[src/rtl/wave_sweep_if.sv]
// Site-request and writeback handshake between the sweep controller and the Psi-update datapath.
interface wave_sweep_if #(
    parameter int unsigned COORD_BITS = 6
) ();
    logic                  site_valid;
    logic                  site_ready;
    logic [COORD_BITS-1:0] site_x;
    logic [COORD_BITS-1:0] site_y;
    logic [COORD_BITS-1:0] nbr_w_x;
    logic [COORD_BITS-1:0] nbr_e_x;
    logic [COORD_BITS-1:0] nbr_n_y;
    logic [COORD_BITS-1:0] nbr_s_y;
    logic                  site_last;
    logic                  wb_valid;

    modport master (
        output site_valid, site_x, site_y, nbr_w_x, nbr_e_x, nbr_n_y, nbr_s_y, site_last,
        input  site_ready, wb_valid
    );

    modport slave (
        input  site_valid, site_x, site_y, nbr_w_x, nbr_e_x, nbr_n_y, nbr_s_y, site_last,
        output site_ready, wb_valid
    );
endinterface

[src/rtl/wave_sweep_ctrl.sv]
// ARA-WAVE sweep controller: rasters the mesh into the Psi-update pipeline once per
// timestep, drains in-flight sites, then flips the ping-pong read bank.
module wave_sweep_ctrl #(
    parameter int unsigned MESH_X       = 32,
    parameter int unsigned MESH_Y       = 32,
    parameter int unsigned COORD_BITS   = 6,
    parameter int unsigned STEP_BITS    = 16,
    parameter int unsigned MAX_INFLIGHT = 8
) (
    input  logic                 clk,
    input  logic                 rst_n,
    input  logic                 start,
    input  logic                 abort,
    input  logic [STEP_BITS-1:0] num_steps,
    input  logic [15:0]          dt_in,
    output logic [15:0]          dt_out,
    output logic                 busy,
    output logic                 done,
    output logic                 aborted,
    output logic [STEP_BITS-1:0] step_count,
    output logic                 rd_buf_sel,
    output logic                 frame_done,
    output logic                 wb_err,
    wave_sweep_if.master         site
);
    localparam int unsigned           INF_BITS = $clog2(MAX_INFLIGHT + 1);
    localparam logic [INF_BITS-1:0]   INF_MAX  = INF_BITS'(MAX_INFLIGHT);
    localparam logic [COORD_BITS-1:0] X_LAST   = COORD_BITS'(MESH_X - 1);
    localparam logic [COORD_BITS-1:0] Y_LAST   = COORD_BITS'(MESH_Y - 1);

    typedef enum logic [2:0] {
        S_IDLE   = 3'd0,
        S_SWEEP  = 3'd1,
        S_DRAIN  = 3'd2,
        S_SWAP   = 3'd3,
        S_FINISH = 3'd4
    } state_t;

    state_t                state_q, state_d;
    logic [COORD_BITS-1:0] x_q, y_q, nbr_w_q, nbr_e_q, nbr_n_q, nbr_s_q;
    logic                  last_q;
    logic [INF_BITS-1:0]   inflight_q, inflight_d;
    logic [STEP_BITS-1:0]  steps_q, step_inc;
    logic                  abort_flag_q;

    logic                  site_valid_c, fire, run_load, pos_load;
    logic                  abort_set, finish_abort, swap_go, wb_err_set;
    logic [COORD_BITS-1:0] pos_x_d, pos_y_d;

    function automatic logic [COORD_BITS-1:0] inc_wrap(input logic [COORD_BITS-1:0] v,
                                                       input logic [COORD_BITS-1:0] lim);
        return (v == lim) ? '0 : v + COORD_BITS'(1);
    endfunction

    function automatic logic [COORD_BITS-1:0] dec_wrap(input logic [COORD_BITS-1:0] v,
                                                       input logic [COORD_BITS-1:0] lim);
        return (v == '0) ? lim : v - COORD_BITS'(1);
    endfunction

    always_ff @(posedge clk or negedge rst_n) begin
        if (!rst_n) state_q <= S_IDLE;
        else        state_q <= state_d;
    end

    // Next state plus the strobes that steer the run registers below.
    always_comb begin
        state_d      = state_q;
        site_valid_c = 1'b0;
        fire         = 1'b0;
        run_load     = 1'b0;
        pos_load     = 1'b0;
        pos_x_d      = x_q;
        pos_y_d      = y_q;
        abort_set    = 1'b0;
        finish_abort = 1'b0;
        swap_go      = 1'b0;
        step_inc     = step_count + STEP_BITS'(1);
        unique case (state_q)
            S_IDLE: begin
                if (start) begin
                    run_load = 1'b1;
                    pos_load = 1'b1;
                    pos_x_d  = '0;
                    pos_y_d  = '0;
                    state_d  = (num_steps != '0) ? S_SWEEP : S_FINISH;
                end
            end
            S_SWEEP: begin
                if (abort) begin
                    abort_set = 1'b1;
                    state_d   = S_DRAIN;
                end else begin
                    site_valid_c = (inflight_q < INF_MAX);
                    fire         = site_valid_c && site.site_ready;
                    if (fire) begin
                        pos_load = 1'b1;
                        pos_x_d  = inc_wrap(x_q, X_LAST);
                        pos_y_d  = (x_q == X_LAST) ? inc_wrap(y_q, Y_LAST) : y_q;
                        if (last_q) state_d = S_DRAIN;
                    end
                end
            end
            S_DRAIN: begin
                if (abort) abort_set = 1'b1;
                if ((inflight_q == '0) && !site.wb_valid) begin
                    if (abort_flag_q || abort) begin
                        finish_abort = 1'b1;
                        state_d      = S_FINISH;
                    end else begin
                        state_d = S_SWAP;
                    end
                end
            end
            S_SWAP: begin
                swap_go  = 1'b1;
                pos_load = 1'b1;
                pos_x_d  = '0;
                pos_y_d  = '0;
                state_d  = (step_inc == steps_q) ? S_FINISH : S_SWEEP;
            end
            S_FINISH: state_d = S_IDLE;
            default:  state_d = S_IDLE;
        endcase
    end

    // Simultaneous issue and writeback cancel; a writeback with nothing in flight is an error.
    always_comb begin
        inflight_d = inflight_q;
        wb_err_set = site.wb_valid && (inflight_q == '0);
        if (fire && !site.wb_valid)
            inflight_d = inflight_q + INF_BITS'(1);
        else if (!fire && site.wb_valid && (inflight_q != '0))
            inflight_d = inflight_q - INF_BITS'(1);
    end

    always_ff @(posedge clk or negedge rst_n) begin
        if (!rst_n) begin
            busy         <= 1'b0;
            done         <= 1'b0;
            frame_done   <= 1'b0;
            aborted      <= 1'b0;
            abort_flag_q <= 1'b0;
            wb_err       <= 1'b0;
            rd_buf_sel   <= 1'b0;
            step_count   <= '0;
            steps_q      <= '0;
            dt_out       <= '0;
            inflight_q   <= '0;
            x_q          <= '0;
            y_q          <= '0;
            nbr_w_q      <= '0;
            nbr_e_q      <= '0;
            nbr_n_q      <= '0;
            nbr_s_q      <= '0;
            last_q       <= 1'b0;
        end else begin
            busy       <= (state_d != S_IDLE);
            done       <= (state_q == S_FINISH);
            frame_done <= swap_go;
            inflight_q <= inflight_d;
            if (run_load) begin
                steps_q      <= num_steps;
                dt_out       <= dt_in;
                step_count   <= '0;
                aborted      <= 1'b0;
                abort_flag_q <= 1'b0;
            end else begin
                if (abort_set)    abort_flag_q <= 1'b1;
                if (finish_abort) aborted      <= 1'b1;
                if (swap_go) begin
                    rd_buf_sel <= ~rd_buf_sel;
                    step_count <= step_inc;
                end
            end
            if (wb_err_set)    wb_err <= 1'b1;
            else if (run_load) wb_err <= 1'b0;
            // Neighbours are derived from the next position so they change with site_x/site_y.
            if (pos_load) begin
                x_q     <= pos_x_d;
                y_q     <= pos_y_d;
                nbr_w_q <= dec_wrap(pos_x_d, X_LAST);
                nbr_e_q <= inc_wrap(pos_x_d, X_LAST);
                nbr_n_q <= dec_wrap(pos_y_d, Y_LAST);
                nbr_s_q <= inc_wrap(pos_y_d, Y_LAST);
                last_q  <= (pos_x_d == X_LAST) && (pos_y_d == Y_LAST);
            end
        end
    end

    assign site.site_valid = site_valid_c;
    assign site.site_x     = x_q;
    assign site.site_y     = y_q;
    assign site.nbr_w_x    = nbr_w_q;
    assign site.nbr_e_x    = nbr_e_q;
    assign site.nbr_n_y    = nbr_n_q;
    assign site.nbr_s_y    = nbr_s_q;
    assign site.site_last  = last_q;
endmodule

[src/flat_wrapper.sv]
// flat-port wrapper written by rule: the top's interface ports become plain ports
module wave_sweep_ctrl_flat 
#(
    parameter int unsigned MESH_X       = 32,
    parameter int unsigned MESH_Y       = 32,
    parameter int unsigned COORD_BITS   = 6,
    parameter int unsigned STEP_BITS    = 16,
    parameter int unsigned MAX_INFLIGHT = 8
)
  (clk, rst_n, start, abort, num_steps, dt_in, dt_out, busy, done, aborted, step_count, rd_buf_sel, frame_done, wb_err, site_site_valid, site_site_x, site_site_y, site_nbr_w_x, site_nbr_e_x, site_nbr_n_y, site_nbr_s_y, site_site_last, site_site_ready, site_wb_valid);
  wave_sweep_if #(.COORD_BITS(COORD_BITS)) site_i ();
  input  logic clk;
  input  logic rst_n;
  input  logic start;
  input  logic abort;
  input  logic [STEP_BITS-1:0] num_steps;
  input  logic [15:0] dt_in;
  output logic [15:0] dt_out;
  output logic busy;
  output logic done;
  output logic aborted;
  output logic [STEP_BITS-1:0] step_count;
  output logic rd_buf_sel;
  output logic frame_done;
  output logic wb_err;
  output wire logic [$bits(site_i.site_valid)-1:0] site_site_valid;
  output wire logic [$bits(site_i.site_x)-1:0] site_site_x;
  output wire logic [$bits(site_i.site_y)-1:0] site_site_y;
  output wire logic [$bits(site_i.nbr_w_x)-1:0] site_nbr_w_x;
  output wire logic [$bits(site_i.nbr_e_x)-1:0] site_nbr_e_x;
  output wire logic [$bits(site_i.nbr_n_y)-1:0] site_nbr_n_y;
  output wire logic [$bits(site_i.nbr_s_y)-1:0] site_nbr_s_y;
  output wire logic [$bits(site_i.site_last)-1:0] site_site_last;
  input wire logic [$bits(site_i.site_ready)-1:0] site_site_ready;
  input wire logic [$bits(site_i.wb_valid)-1:0] site_wb_valid;
  assign site_site_valid = site_i.site_valid;
  assign site_site_x = site_i.site_x;
  assign site_site_y = site_i.site_y;
  assign site_nbr_w_x = site_i.nbr_w_x;
  assign site_nbr_e_x = site_i.nbr_e_x;
  assign site_nbr_n_y = site_i.nbr_n_y;
  assign site_nbr_s_y = site_i.nbr_s_y;
  assign site_site_last = site_i.site_last;
  assign site_i.site_ready = site_site_ready;
  assign site_i.wb_valid = site_wb_valid;
  wave_sweep_ctrl #(.MESH_X(MESH_X), .MESH_Y(MESH_Y), .COORD_BITS(COORD_BITS), .STEP_BITS(STEP_BITS), .MAX_INFLIGHT(MAX_INFLIGHT)) u_core (.clk(clk), .rst_n(rst_n), .start(start), .abort(abort), .num_steps(num_steps), .dt_in(dt_in), .dt_out(dt_out), .busy(busy), .done(done), .aborted(aborted), .step_count(step_count), .rd_buf_sel(rd_buf_sel), .frame_done(frame_done), .wb_err(wb_err), .site(site_i));
endmodule
[config.mk]
export PLATFORM = ihp-sg13g2
export DESIGN_NAME = wave_sweep_ctrl_flat
export DESIGN_NICKNAME = d
export VERILOG_FILES = /design/src/rtl/wave_sweep_if.sv /design/src/rtl/wave_sweep_ctrl.sv /design/src/flat_wrapper.sv
export SDC_FILE = /design/constraint.sdc
export NUM_CORES = 1
export LEC_CHECK = 0
export BUFFER_PORTS_ARGS = -buffer_cell sg13g2_buf_2
export CORE_ASPECT_RATIO = 1.4
export CORE_MARGIN = 20
export CORE_UTILIZATION = 50
export DETAILED_ROUTE_END_ITERATION = 7
export GPL_TIMING_DRIVEN = 0
export PLACE_DENSITY_LB_ADDON = 0.2
export SYNTH_ARGS = -nofsm -noshare
export SYNTH_HDL_FRONTEND = slang
export SYNTH_SLANG_ARGS = --single-unit
[constraint.sdc]
create_clock -name clk -period 1.54 [get_ports clk]
set_input_delay 0.154 -clock clk [delete_from_list [all_inputs] [get_ports clk]]
set_output_delay 0.154 -clock clk [all_outputs]
set_load 0.02 [all_outputs]
# --- Yosys cells after proc, flatten, opt, wreduce, memory -nomap -nowiden ---
# Index checks and enable logic that the tools add are counted.
op_classes:
  addsub: 9
  n_eq_ne: 9
  order_cmp: 1
  bitwise_logic: 2
  muxes: 49
  reduce_logical: 24
ops:
  columns: ["op", "n"]
  rows:
  - ["6-bit 2-to-1 mux", 13]
  - ["6-bit one-hot mux with 3 select lines", 2]
  - ["16-bit 2-to-1 mux", 2]
  - ["6-bit by 1-bit adder with 6-bit output (second input constant)", 4]
  - ["6-bit by 5-bit == test with 1-bit output (second input constant)", 4]
  - ["3-bit 2-to-1 mux", 8]
  - ["1-bit 2-to-1 mux", 20]
  - ["16-bit by 1-bit adder with 16-bit output (second input constant)", 1]
  - ["16-bit == test", 1]
  - ["16-bit nonzero test", 1]
  - ["6-bit zero test", 2]
  - ["3-bit one-hot mux with 4 select lines", 1]
  - ["6-bit by 1-bit subtractor with 6-bit output (second input constant)", 2]
  - ["2-bit nonzero test", 5]
  - ["4-bit 2-to-1 mux", 2]
  - ["1-bit logical AND", 7]
  - ["3-bit by 2-bit == test with 1-bit output (second input constant)", 2]
  - ["4-bit by 1-bit adder with 4-bit output (second input constant)", 1]
  - ["4-bit zero test", 1]
  - ["4-bit < comparator (second input constant)", 1]
  - ["4-bit nonzero test", 1]
  - ["4-bit by 1-bit subtractor with 4-bit output (second input constant)", 1]
  - ["3-bit by 1-bit == test with 1-bit output (second input constant)", 1]
  - ["3-bit == test (second input constant)", 1]
  - ["8 further kinds", 10]
totals:
  input_bits: 38
  ff_bits: 99
  elab_cells: 113

# --- Longest topological paths before layout ---
# Gate-level depths: netlist (run 1).
logic_depth:
  word_depth: 9
  ltp_mapped: 10

# --- Worst setup path before layout (run 1) ---
# OpenSTA, ideal clock, no wires.
synth_path:
  kind: "register to register"
  start: "register u_core.step_count[0]"
  end: "register u_core.state_q[2]"
  setup_time_ps: 117
  stages_incl_launch_ff: 11
  arrival_time_ps: 1366
  n_path_buf: 3
  path_slack_ps: 57
  t_required_ps: 1423
  path_cell_list: "dfrbpq_1 buf_4 and4_1 buf_8 and2_1 buf_2 nand2_1 xnor2_1 nand4_1 nor4_2 a21o_1"
synth_via:
  elab_chain_len: 4
synth_lines:
  columns: ["element", "line_no", "source"]
  rows:
  - ["start, declared", "wave_sweep_ctrl.sv:20", "output logic [STEP_BITS-1:0] step_count,"]
  - ["start signal, assigned", "wave_sweep_ctrl.sv:172", "step_count <= step_inc;"]
  - ["16-bit by 1-bit adder with 16-bit output", "wave_sweep_ctrl.sv:77", "step_inc = step_count + STEP_BITS'(1);"]
  - ["16-bit == test", "wave_sweep_ctrl.sv:119", "state_d = (step_inc == steps_q) ? S_FINISH : S_SWEEP;"]
  - ["3-bit 2-to-1 mux", "wave_sweep_ctrl.sv:119", null]
  - ["3-bit one-hot mux with 4 select lines", "wave_sweep_ctrl.sv:78", "unique case (state_q)"]
  - ["net u_core.state_d[2]", "wave_sweep_ctrl.sv:39", "state_t state_q, state_d;"]
  - ["end signal, assigned", "wave_sweep_ctrl.sv:62", "else state_q <= state_d;"]
  - ["end, declared", "wave_sweep_ctrl.sv:39", null]
# The timed path passes the listed nets, and every way through them passes these cells.
# A chain may end at the register's enable or synchronous reset.

# --- Worst setup path in the final report (run 1) ---
layout_path:
  start: "register u_core.state_q[1]"
  end: "register u_core.nbr_s_q[4] (netlist: u_core.site.nbr_s_y[4])"
layout_via:
  elab_chain_len: 4
  word_cells_on_any_way: 8
layout_lines:
  columns: ["element", "line_no", "source"]
  rows:
  - ["3-bit by 2-bit == test with 1-bit output, or another cell as far along", "wave_sweep_ctrl.sv:78", null]
  - ["6-bit one-hot mux with 3 select lines", "wave_sweep_ctrl.sv:78", null]
  - ["6-bit by 1-bit adder with 6-bit output or 6-bit by 5-bit == test with 1-bit output (tied branches)", "wave_sweep_ctrl.sv:52", "return (v == lim) ? '0 : v + COORD_BITS'(1);"]
  - ["6-bit 2-to-1 mux", "wave_sweep_ctrl.sv:52", null]
  - ["end signal, assigned", "wave_sweep_ctrl.sv:184", "nbr_s_q <= inc_wrap(pos_y_d, Y_LAST);"]
  - ["end, declared", "wave_sweep_ctrl.sv:40", "logic [COORD_BITS-1:0] x_q, y_q, nbr_w_q, nbr_e_q, nbr_n_q, nbr_s_q;"]
# Several ways; a longest one is shown, not always the timed one.

==> metrics.txt, run 1 <==
outcome complete, but fails checks; failing checks max-fanout violations, negative setup slack; Max Clock Skew 0.0143 ns; # Taps 0; Reg area 0.00478 mm²; Hold Crit Class in2reg; H-tree levels 4; fin crit share 1.02; clock root buffer master buf_8; clock net sink count 97; vias in the first global route 4687; initial antenna violation count 0; Compound-Gate Fraction of Synth Area 0.114; sequential area share after synthesis 0.497; first-pass GRT wire length 32900 µm; Critical Path End Type register; Post-Syn Nets 578; count leader, synth dfrbpq_1; largest net degree at the start of global routing 17; post-synth top area share 0.497; main flop type after synthesis dfrbpq_1; input/output buffers 113; # diodes 0; CP top delay family buffers and inverters; first-pass iteration count of the detailed router 5; IO Count 114; Total Nets Final 814; multiplexer area fraction after synthesis 0.0664; pins over their fanout limit 1; Total GRT Usage 0.0928; post-DP HPWL 16800 µm; Final Wtd Congestion 0.558; Synth cell types 39; Max Freq 0.634 GHz; share of layout cells above drive strength 1 0.279; non-filler cells, final 789; Final Util 0.670; total grt overflow 0; Synth area leaders dfrbpq_1 (50%), mux2_1 (6.6%), o21ai_1 (5.2%), nand2_1 (3.6%), xnor2_1 (3.2%); area of the multi-input gates 0.00421 mm²; Setup Crit Path Kind reg2reg; Die Footprint 0.0320 mm²; CP arrival 1.75 ns; Worst-Skew Late Latency 0.30 ns; Hold Path Depth 3; CP Cell Sequence nand2b_2, buf_1, buf_2, buf_1, buf_1, buf_2, nor4_2, a22oi_1, a21oi_2, nand4_1, buf_1, o21ai_1, o21ai_1; # Max-Cap Violations 0; Routed wire per std cell 28.7 µm; simple-gate share of the synthesized area 0.202; TritonCTS buffer count 17; CTS tree done; cell count after synthesis 540; Starting Density 0.517; measured slew at the worst slew-check pin 0.294 ns; Slew HR 0.883; std cell rows 42; PwrDens 825 mW/mm²; synth-to-layout area growth 29.6%; Post-DRT Antenna Nets 0; Die W 157 µm; final setup violation count 4; Synth Warn # 1; unrepaired setup endpoints after global routing true; Final min period 1.58 ns; mean post-synth cell area 17.7 µm²; slack of the critical path -0.0382 ns; Buf+Inv Stages, Crit Path 6; flops & latches, synth 97; drt via density 6.20; Core Area 0.0185 mm²; Die H 204 µm; # fillers 921; Slowest cell on crit path dfrbpq_2; CP most frequent cell buf_1; top cells by count, synth dfrbpq_1 (97), o21ai_1 (55), nand2_1 (47); Bufs on Longest Clock Path 2; dpl cells 690; VDD IR max 10.3 mV; XOR/XNOR Fraction of Synth Area 0.0470; Post-Route WL 22600 µm; CTS clock-pin slew for the worst setup and hold paths 0.03 ns; Critical Path Source Type register; Max Slew Vio Count 0; Worst Reg-to-Reg Cells 13; Synth area leader dfrbpq_1; Vias 4889; critical path fanouts, max 4; Synth Cell Area 0.00957 mm²; P_leak 0.471 µW; main combinational cell family by area after synthesis simple AND/OR/NAND/NOR gates; post-cts hold buffer count 0; DR DRC count 0; Fin. Hold Viols 0; slowest stage delay, CP 0.19 ns; Initial DRC Count 354; CP required 1.71 ns; WP depth 13
-- cells by family (layout without fill, tap and decap cells) --
logic type      Yosys count  after routing
compound gates          108            108
xor+xnor                 31             31
buf+inv                  64            313
flops                    97             97
mux                      35             35
simple gates            205            205
-- timing repair --
| action | 4_1_cts | 5_1_grt |
|---|---|---|
| setup buffers | 45 | 39 |
| endpoints found under the hold margin | 0 | 0 |
| gates cloned | 0 | 0 |
| gates resized for setup | 42 | 40 |
| endpoints found under the setup margin | 36 | 48 |
| pin swaps | 20 | 38 |
-- stage by stage --
step	worst slack [ns]	TNS [ns]	area [µm²]	total power, µW	hold slack (ns)
6_report	-0.0382	-0.0770	12400	10200	0.0250
5_1_grt	-0.151	-1.13	12400	10700	0.00324
3_3_place_gp	-0.105	-2.79	10600	7340	0.269
3_5_place_dp	-0.496	-7.23	10900	7540	0.280
4_1_cts	-0.0103	-0.0117	12000	10200	0.0169
2_1_floorplan	0.0569	0	9570	6510	0.250
-- metal layers --
layer	vias up	wire length, µm	track usage
Metal5	-	9	0
Metal4	4	1560	0.00393
Metal3	225	8520	0.122
Metal2	2235	12500	0.260
Metal1	2425	-	-
-- worst min-delay path: stages --
cell and delay, ns:
buf_2 0.06, nand2_1 0.03, o21ai_1 0.04
-- cells in the final DEF (no fill, tap or decap), types with 10 or more instances in the layout --
cell,n
buf_2,130
buf_1,109
dfrbpq_1,84
o21ai_1,55
nand2_1,45
mux2_1,35
inv_1,31
nor2_1,24
xnor2_1,21
a21oi_1,20
and2_1,18
buf_16,17
buf_8,16
a21o_1,16
nand3_1,14
dfrbpq_2,13
nand2b_1,12
nor2b_1,11
and3_1,10
xor2_1,10
nor3_1,10
-- state kept, by name, summed over array words and instances (netlist names), 3 cells and up --
signal,cells
u_core.site.nbr_s_y,6
u_core.steps_q,16
u_core.site.nbr_n_y,5
u_core.step_count,16
u_core.site.site_y,6
u_core.site.site_x,6
u_core.state_q,3
u_core.site.nbr_e_x,6
u_core.dt_out,16
u_core.inflight_q,4
u_core.site.nbr_w_x,5
-- where the power goes --
part	total, µW	switching (µW)	internal (µW)
registers	4750	309	4440
clock network	2380	791	1580
logic	3110	1630	1480
-- final timing paths --
kind                                                    start                            endpoint  slack [ns]
max in group asynchronous                               rst_n  u_core.site.nbr_s_y[4]$_DFFE_PN0P_        0.74
min reg2reg                u_core.site.nbr_e_x[4]$_DFFE_PN0P_  u_core.site.nbr_e_x[4]$_DFFE_PN0P_        0.29
min in group asynchronous                               rst_n           u_core.wb_err$_DFFE_PN0P_        0.23
max                               u_core.state_q[1]$_DFF_PN0_  u_core.site.nbr_s_y[4]$_DFFE_PN0P_       -0.04
min                                              num_steps[4]       u_core.steps_q[4]$_DFFE_PN0P_        0.03
max reg2reg                       u_core.state_q[1]$_DFF_PN0_  u_core.site.nbr_s_y[4]$_DFFE_PN0P_       -0.04
-- cell type report --
type / instances / area share
Buffer: 37 / 0.0347
Sequential cell: 97 / 0.385
Multi-Input combinational cell: 379 / 0.339
Inverter: 18 / 0.00819
Clock inverter: 15 / 0.00658
Clock buffer: 17 / 0.0604
Timing Repair Buffer: 226 / 0.166
Note: power is estimated with default switching activity, not from simulation.
==> run 2: changes to the inputs <==
--- a/config.mk
+++ b/config.mk
@@ -9,6 +9,7 @@
 export CORE_ASPECT_RATIO = 1.4
 export CORE_MARGIN = 20
 export CORE_UTILIZATION = 50
+export CTS_BUF_LIST = sg13g2_buf_8
 export DETAILED_ROUTE_END_ITERATION = 7
 export GPL_TIMING_DRIVEN = 0
 export PLACE_DENSITY_LB_ADDON = 0.2
==> constraint.sdc (replaced) <==
create_clock -name clk -period 1.5 [get_ports clk]
set_input_delay 0.3 -clock clk [delete_from_list [all_inputs] [get_ports clk]]
set_output_delay 0.3 -clock clk [all_outputs]
set_load 0.02 [all_outputs]
==> metrics.txt, run 2 (synthesis results as in run 1) <==
Post-DRT Antenna Nets 0 (unchanged); Max Freq 0.670 GHz (+5.8%); Final min period 1.49 ns (-0.0859 ns); first-pass GRT wire length 33200 µm (+0.94%); Core Area 0.0185 mm² (unchanged); Post-Route WL 22300 µm (-1.3%); Max Slew Vio Count 0 (unchanged); biggest regs u_core.dt_out: 16 flops, u_core.step_count: 16 flops, u_core.steps_q: 16 flops; input/output buffers 113 (unchanged); P_leak 0.483 µW (+2.5%); setup tns final 0 ns (+0.0770 ns); final setup violation count 0 (-4); measured slew at the worst slew-check pin 0.287 ns (-0.00742 ns); largest net degree at the start of global routing 17 (unchanged); clock net sink count 97 (unchanged); drt via density 6.13 (-1.0%); VDD IR max 11.3 mV (+9.2%); CTS tree done; clock root buffer master buf_8; std cell rows 42 (unchanged); synth-to-layout area growth 25.9%; Vias 4803 (-1.8%); IO Count 114 (unchanged); Bufs on Longest Clock Path 2 (unchanged); PwrDens 800 mW/mm² (-3.1%); Die Footprint 0.0320 mm² (unchanged); total grt overflow 0 (unchanged); unrepaired setup endpoints after global routing true; CTS clock-pin slew for the worst setup and hold paths 0.03 ns (about the same); Routed wire per std cell 28.5 µm (-0.54%); Fin. Hold Viols 0 (unchanged); Total GRT Usage 0.0934 (+0.000561); Final Wtd Congestion 0.558 (unchanged); post-DP HPWL 16800 µm (unchanged); failing checks max-fanout violations; Post-Place Cell Area 0.0109 mm² (unchanged); DR DRC count 0 (unchanged); commonest non-fill, non-tap cell in the layout buf_2; # diodes 0 (unchanged); Max Clock Skew 0.00440 ns (-0.00992 ns); Critical Path End Type register; Die H 204 µm (unchanged); Slew HR 0.886 (+0.00296); pre-CTS setup slack -0.536 ns (-0.0400 ns); critical path fanouts, max 6 (+2); fin area 0.0120 mm² (-2.9%); share of layout cells above drive strength 1 0.280 (+0.000860); # Max-Cap Violations 0 (unchanged); wl on Metal2 12200 µm (-2.8%); pins over their fanout limit 1 (unchanged); # fillers 945 (+2.6%); initial antenna violation count 0 (unchanged); first-pass iteration count of the detailed router 8 (+3); CP arrival 1.61 ns (-0.14 ns); area of the multi-input gates 0.00422 mm² (+0.30%); hold slack final 0.236 ns (+0.211 ns); # Taps 0 (unchanged); Worst-Skew Late Latency 0.23 ns (-0.07 ns); TritonCTS buffer count 17 (unchanged); Die W 157 µm (unchanged); routed length on Metal4 1780 µm (+14%); outcome complete, but fails checks; Reg area 0.00477 mm² (about the same); slack of the critical path 0.00769 ns (+0.0459 ns); H-tree levels 4 (unchanged); post-cts hold buffer count 0 (unchanged); Initial DRC Count 360 (+1.7%); Hold Crit Class in2reg; CP required 1.62 ns (-0.09 ns); Setup Crit Path Kind reg2reg; most frequent cells in the layout buf_2 (124), buf_1 (107), dfrbpq_1 (85), o21ai_1 (55), nand2_1 (43); Total Nets Final 808 (-0.74%); fin crit share 0.995 (-0.0300); Starting Density 0.517 (unchanged); Critical Path Source Type register; vias in the first global route 4770 (+1.8%); WL Metal3 8370 µm (-1.7%)
==> run 2: cell types whose count changed in the layout (fill, tap and decap cells not counted), sizes merged <==
cell	delta
buf	-6
==> run 2: cell type report <==
class | instances | area share
plain buffers | 34 | 0.0310
clock buffers | 17 | 0.0333
clock inverters | 15 | 0.00678
inverters | 18 | 0.00844
multi-input cells | 379 | 0.350
flip-flops and latches | 97 | 0.396
repair buffers | 223 | 0.174
==> run 2: what timing repair did <==
action | CTS | global route
pin swaps | 27 | 37
gates cloned | 0 | 0
gates resized for setup | 57 | 26
setup buffers | 51 | 31
endpoints found under the setup margin | 38 | 48
==> run 2: per-stage QoR <==
stage	std cells	power (µW)	utilization
floorplan	540	6680	-
global placement	653	7540	0.572
detailed placement	690	7740	0.586
CTS	764	9600	0.640
global route	783	10100	0.650
finish	783	9630	0.650
==> run 2: critical path, stage by stage, from the launching register on <==
cell and delay [ns]:
dfrbpq_2 0.21, and4_2 0.23, buf_8 0.09, buf_1 0.09
xnor2_1 0.07, or3_1 0.15, a22oi_1 0.11, o21ai_1 0.10
nor4_2 0.19, a21o_1 0.14
==> run 2: report_power, final <==
group	internal (µW)	switching (µW)	total (µW)
clock	857	682	1540
sequential	4550	312	4860
combinational	1560	1670	3220
total	6970	2660	9630
==> run 2: final timing paths <==
kind / end / cells past startpoint / from / slack (ns)
min: u_core.steps_q[4]$_DFFE_PN0P_ / 3 / num_steps[4] / 0.24
max in group asynchronous: u_core.site.nbr_s_y[1]$_DFFE_PN0P_ / 4 / rst_n / 0.51
min reg2reg: u_core.rd_buf_sel$_DFFE_PN0P_ / 1 / u_core.rd_buf_sel$_DFFE_PN0P_ / 0.29
min in group asynchronous: u_core.wb_err$_DFFE_PN0P_ / 2 / rst_n / 0.45
max: u_core.state_q[2]$_DFF_PN0_ / 9 / u_core.step_count[0]$_DFFE_PN0P_ / 0.008
max reg2reg: u_core.state_q[2]$_DFF_PN0_ / 9 / u_core.step_count[0]$_DFFE_PN0P_ / 0.008
==> run 2: routing by layer <==
layer,GRT usage,vias to the layer above,share of wire
Metal5,0,-,0
Metal1,-,2411,-
Metal4,0.0138,0,0.080
Metal3,0.124,244,0.37
Metal2,0.250,2148,0.55
==> run 3: changes to the inputs <==
--- a/config.mk
+++ b/config.mk
@@ -6,9 +6,11 @@
 export NUM_CORES = 1
 export LEC_CHECK = 0
 export BUFFER_PORTS_ARGS = -buffer_cell sg13g2_buf_2
+export CELL_PAD_IN_SITES_DETAIL_PLACEMENT = 2
+export CELL_PAD_IN_SITES_GLOBAL_PLACEMENT = 2
 export CORE_ASPECT_RATIO = 1.4
 export CORE_MARGIN = 20
-export CORE_UTILIZATION = 50
+export CORE_UTILIZATION = 38
 export CTS_BUF_LIST = sg13g2_buf_8
 export DETAILED_ROUTE_END_ITERATION = 7
 export GPL_TIMING_DRIVEN = 0
==> metrics.txt, run 3 (synthesis results as in run 1) <==
slack of the worst reg-to-reg path -0.15 ns (-0.16 ns); Worst-Skew Late Latency 0.23 ns (about the same); vias in the first global route 5059 (+6.1%); post-cts hold buffer count 0 (unchanged); Hold Path Depth 3 (unchanged); P_leak 0.816 µW (+69%); PwrDens 798 mW/mm² (-0.25%); IO Count 114 (unchanged); first-pass iteration count of the detailed router 4 (-4); Seq pwr share 0.498 (-0.007); DR DRC count 0 (unchanged); Die W 174 µm (+11%); VDD IR max 15.8 mV (+41%); drt via density 6.31 (+2.8%); largest net degree at the start of global routing 17 (unchanged); H-tree levels 4 (unchanged); Max Freq 0.605 GHz (-9.7%); initial antenna violation count 0 (unchanged); # diodes 0 (unchanged); clock net sink count 97 (unchanged); combinational share of power 0.342 (+0.007); Setup Crit Path Kind reg2reg; slack of the critical path -0.153 ns (-0.160 ns); Max Clock Skew 0.00395 ns (-0.000452 ns); Vias 5027 (+4.7%); CTS clock-pin slew for the worst setup and hold paths 0.04 ns (about the same); Fin. Hold Viols 0 (unchanged); input/output buffers 113 (unchanged); measured slew at the worst slew-check pin 0.306 ns (+0.0195 ns); pins over their fanout limit 1 (unchanged); Hold Path Sink u_core.steps_q[4]$_DFFE_PN0P_; Slew HR 0.878 (-0.00778); Starting Density 0.394 (-0.123); Net Switching 2820 µW (+6.0%); # Max-Cap Violations 0 (unchanged); commonest non-fill, non-tap cell in the layout buf_2; Die Footprint 0.0396 mm² (+24%); outcome complete, but fails checks; pre-CTS setup slack -0.648 ns (-0.113 ns); Bufs on Longest Clock Path 2 (unchanged); TritonCTS buffer count 17 (unchanged); Post-Route WL 28500 µm (+28%); # Taps 0 (unchanged); Post-DRT Antenna Nets 0 (unchanged); unrepaired setup endpoints after global routing true; final setup violation count 16 (+16); Worst Reg-to-Reg Cells 10 (+1); clock share of power 0.161 (about the same); Final min period 1.65 ns (+0.160 ns); std cell rows 48 (+14%); Initial DRC Count 272 (-24%); Hold Crit Class in2reg; Critical Path End Type register; Max Slew Vio Count 0 (unchanged); fin crit share 1.10 (+0.107); biggest regs u_core.dt_out: 16 flops, u_core.step_count: 16 flops, u_core.steps_q: 16 flops; Routed wire per std cell 35.8 µm (+26%); most frequent cells in the layout buf_2 (130), buf_1 (111), dfrbpq_1 (84), o21ai_1 (55), nand2_1 (43); critical path fanouts, max 4 (-2); first-pass GRT wire length 40600 µm (+22%); Final Util 0.505 (-0.146); R2R Path Start u_core.site.site_x[2]$_DFFE_PN0P_; synth-to-layout area growth 28.2%; Final Wtd Congestion 0.536 (-4.0%); post-DP HPWL 21200 µm (+26%); Sw Share 0.288 (+0.0121); CTS tree done; CP arrival 1.77 ns (+0.16 ns); Core Area 0.0243 mm² (+31%); share of layout cells above drive strength 1 0.292 (+0.0127); Total Nets Final 822 (+1.7%); Total GRT Usage 0.0936 (+0.000243); total grt overflow 0 (unchanged); Critical Path Source Type register; P_int 6960 µW (-0.10%); failing checks max-fanout violations, negative setup slack; FF-to-FF End u_core.site.nbr_n_y[3]$_DFFE_PN0P_; clock root buffer master buf_8; crit path from u_core.site.site_x[2]$_DFFE_PN0P_; CP required 1.62 ns (about the same); worst hold start num_steps[4]; Die H 228 µm (+12%)
## run 3: through the flow
stage	setup TNS [ns]	hold slack, ns	total power [µW]	instances	area [µm²]
2_1_floorplan	0	0.272	6680	540	9570
3_3_place_gp	-27.72	0.271	7620	653	10600
3_5_place_dp	-16.05	0.280	7870	692	10900
4_1_cts	-0.408	0.224	9750	764	11900
5_1_grt	-2.62	0.225	10300	797	12300
6_report	-1.60	0.243	9780	797	12300
## run 3: how the worst max path moves through the flow
stage,slack (ns),end,cells past startpoint
6_report,-0.15,u_core.site.nbr_n_y[3]$_DFFE_PN0P_,10
4_1_cts,-0.09,u_core.site.nbr_s_y[3]$_DFFE_PN0P_,10
3_3_place_gp,-0.29,u_core.site.site_y[1]$_DFFE_PN0P_,1
2_1_floorplan,0.02,u_core.state_q[2]$_DFF_PN0_,10
5_1_grt,-0.22,u_core.site.nbr_n_y[2]$_DFFE_PN0P_,10
3_5_place_dp,-0.65,u_core.site.nbr_s_y[3]$_DFFE_PN0P_,12
## run 3: power by group through the flow
stage | logic, µW | registers (µW) | clock network [µW]
finish | 3340 | 4870 | 1570
global route | 3610 | 4940 | 1700
CTS | 3270 | 4880 | 1600
detailed placement | 2980 | 4890 | 0
global placement | 2750 | 4870 | 0
floorplan | 1620 | 5060 | 0
## run 3: critical path, cell delays in order, from the launching register on
cell      delay, ns
dfrbpq_2       0.21
nand4_1        0.21
buf_1          0.13
or4_2          0.23
nor2_2         0.07
o21ai_1        0.12
buf_8          0.11
buf_16         0.07
nor4_1         0.14
o21ai_1        0.13
mux2_1         0.13
## run 3: timing repair
| item | 4_1_cts | 5_1_grt |
|---|---|---|
| setup buffers | 49 | 41 |
| pin swaps | 30 | 28 |
| endpoints found under the setup margin | 53 | 57 |
| resized for setup | 66 | 37 |
## run 3: per-layer routing
layer   routed length [µm]  up-vias  global-route usage
Metal1                   -     2455                   -
Metal2               17600     2466               0.279
Metal3                9790      106               0.114
Metal4                1100        0             0.00356
Metal5                   0        -                   0
## run 3: area by class of cell
| cell class | count | area, µm² |
|---|---|---|
| buffer | 38 | 508 |
| clock buffer | 17 | 401 |
| clock inverter | 15 | 81.6 |
| fill | 1545 | 12000 |
| inverter | 18 | 105 |
| multi-input combinational | 379 | 4210 |
| sequential | 97 | 4780 |
| timing repair buffer | 233 | 2180 |
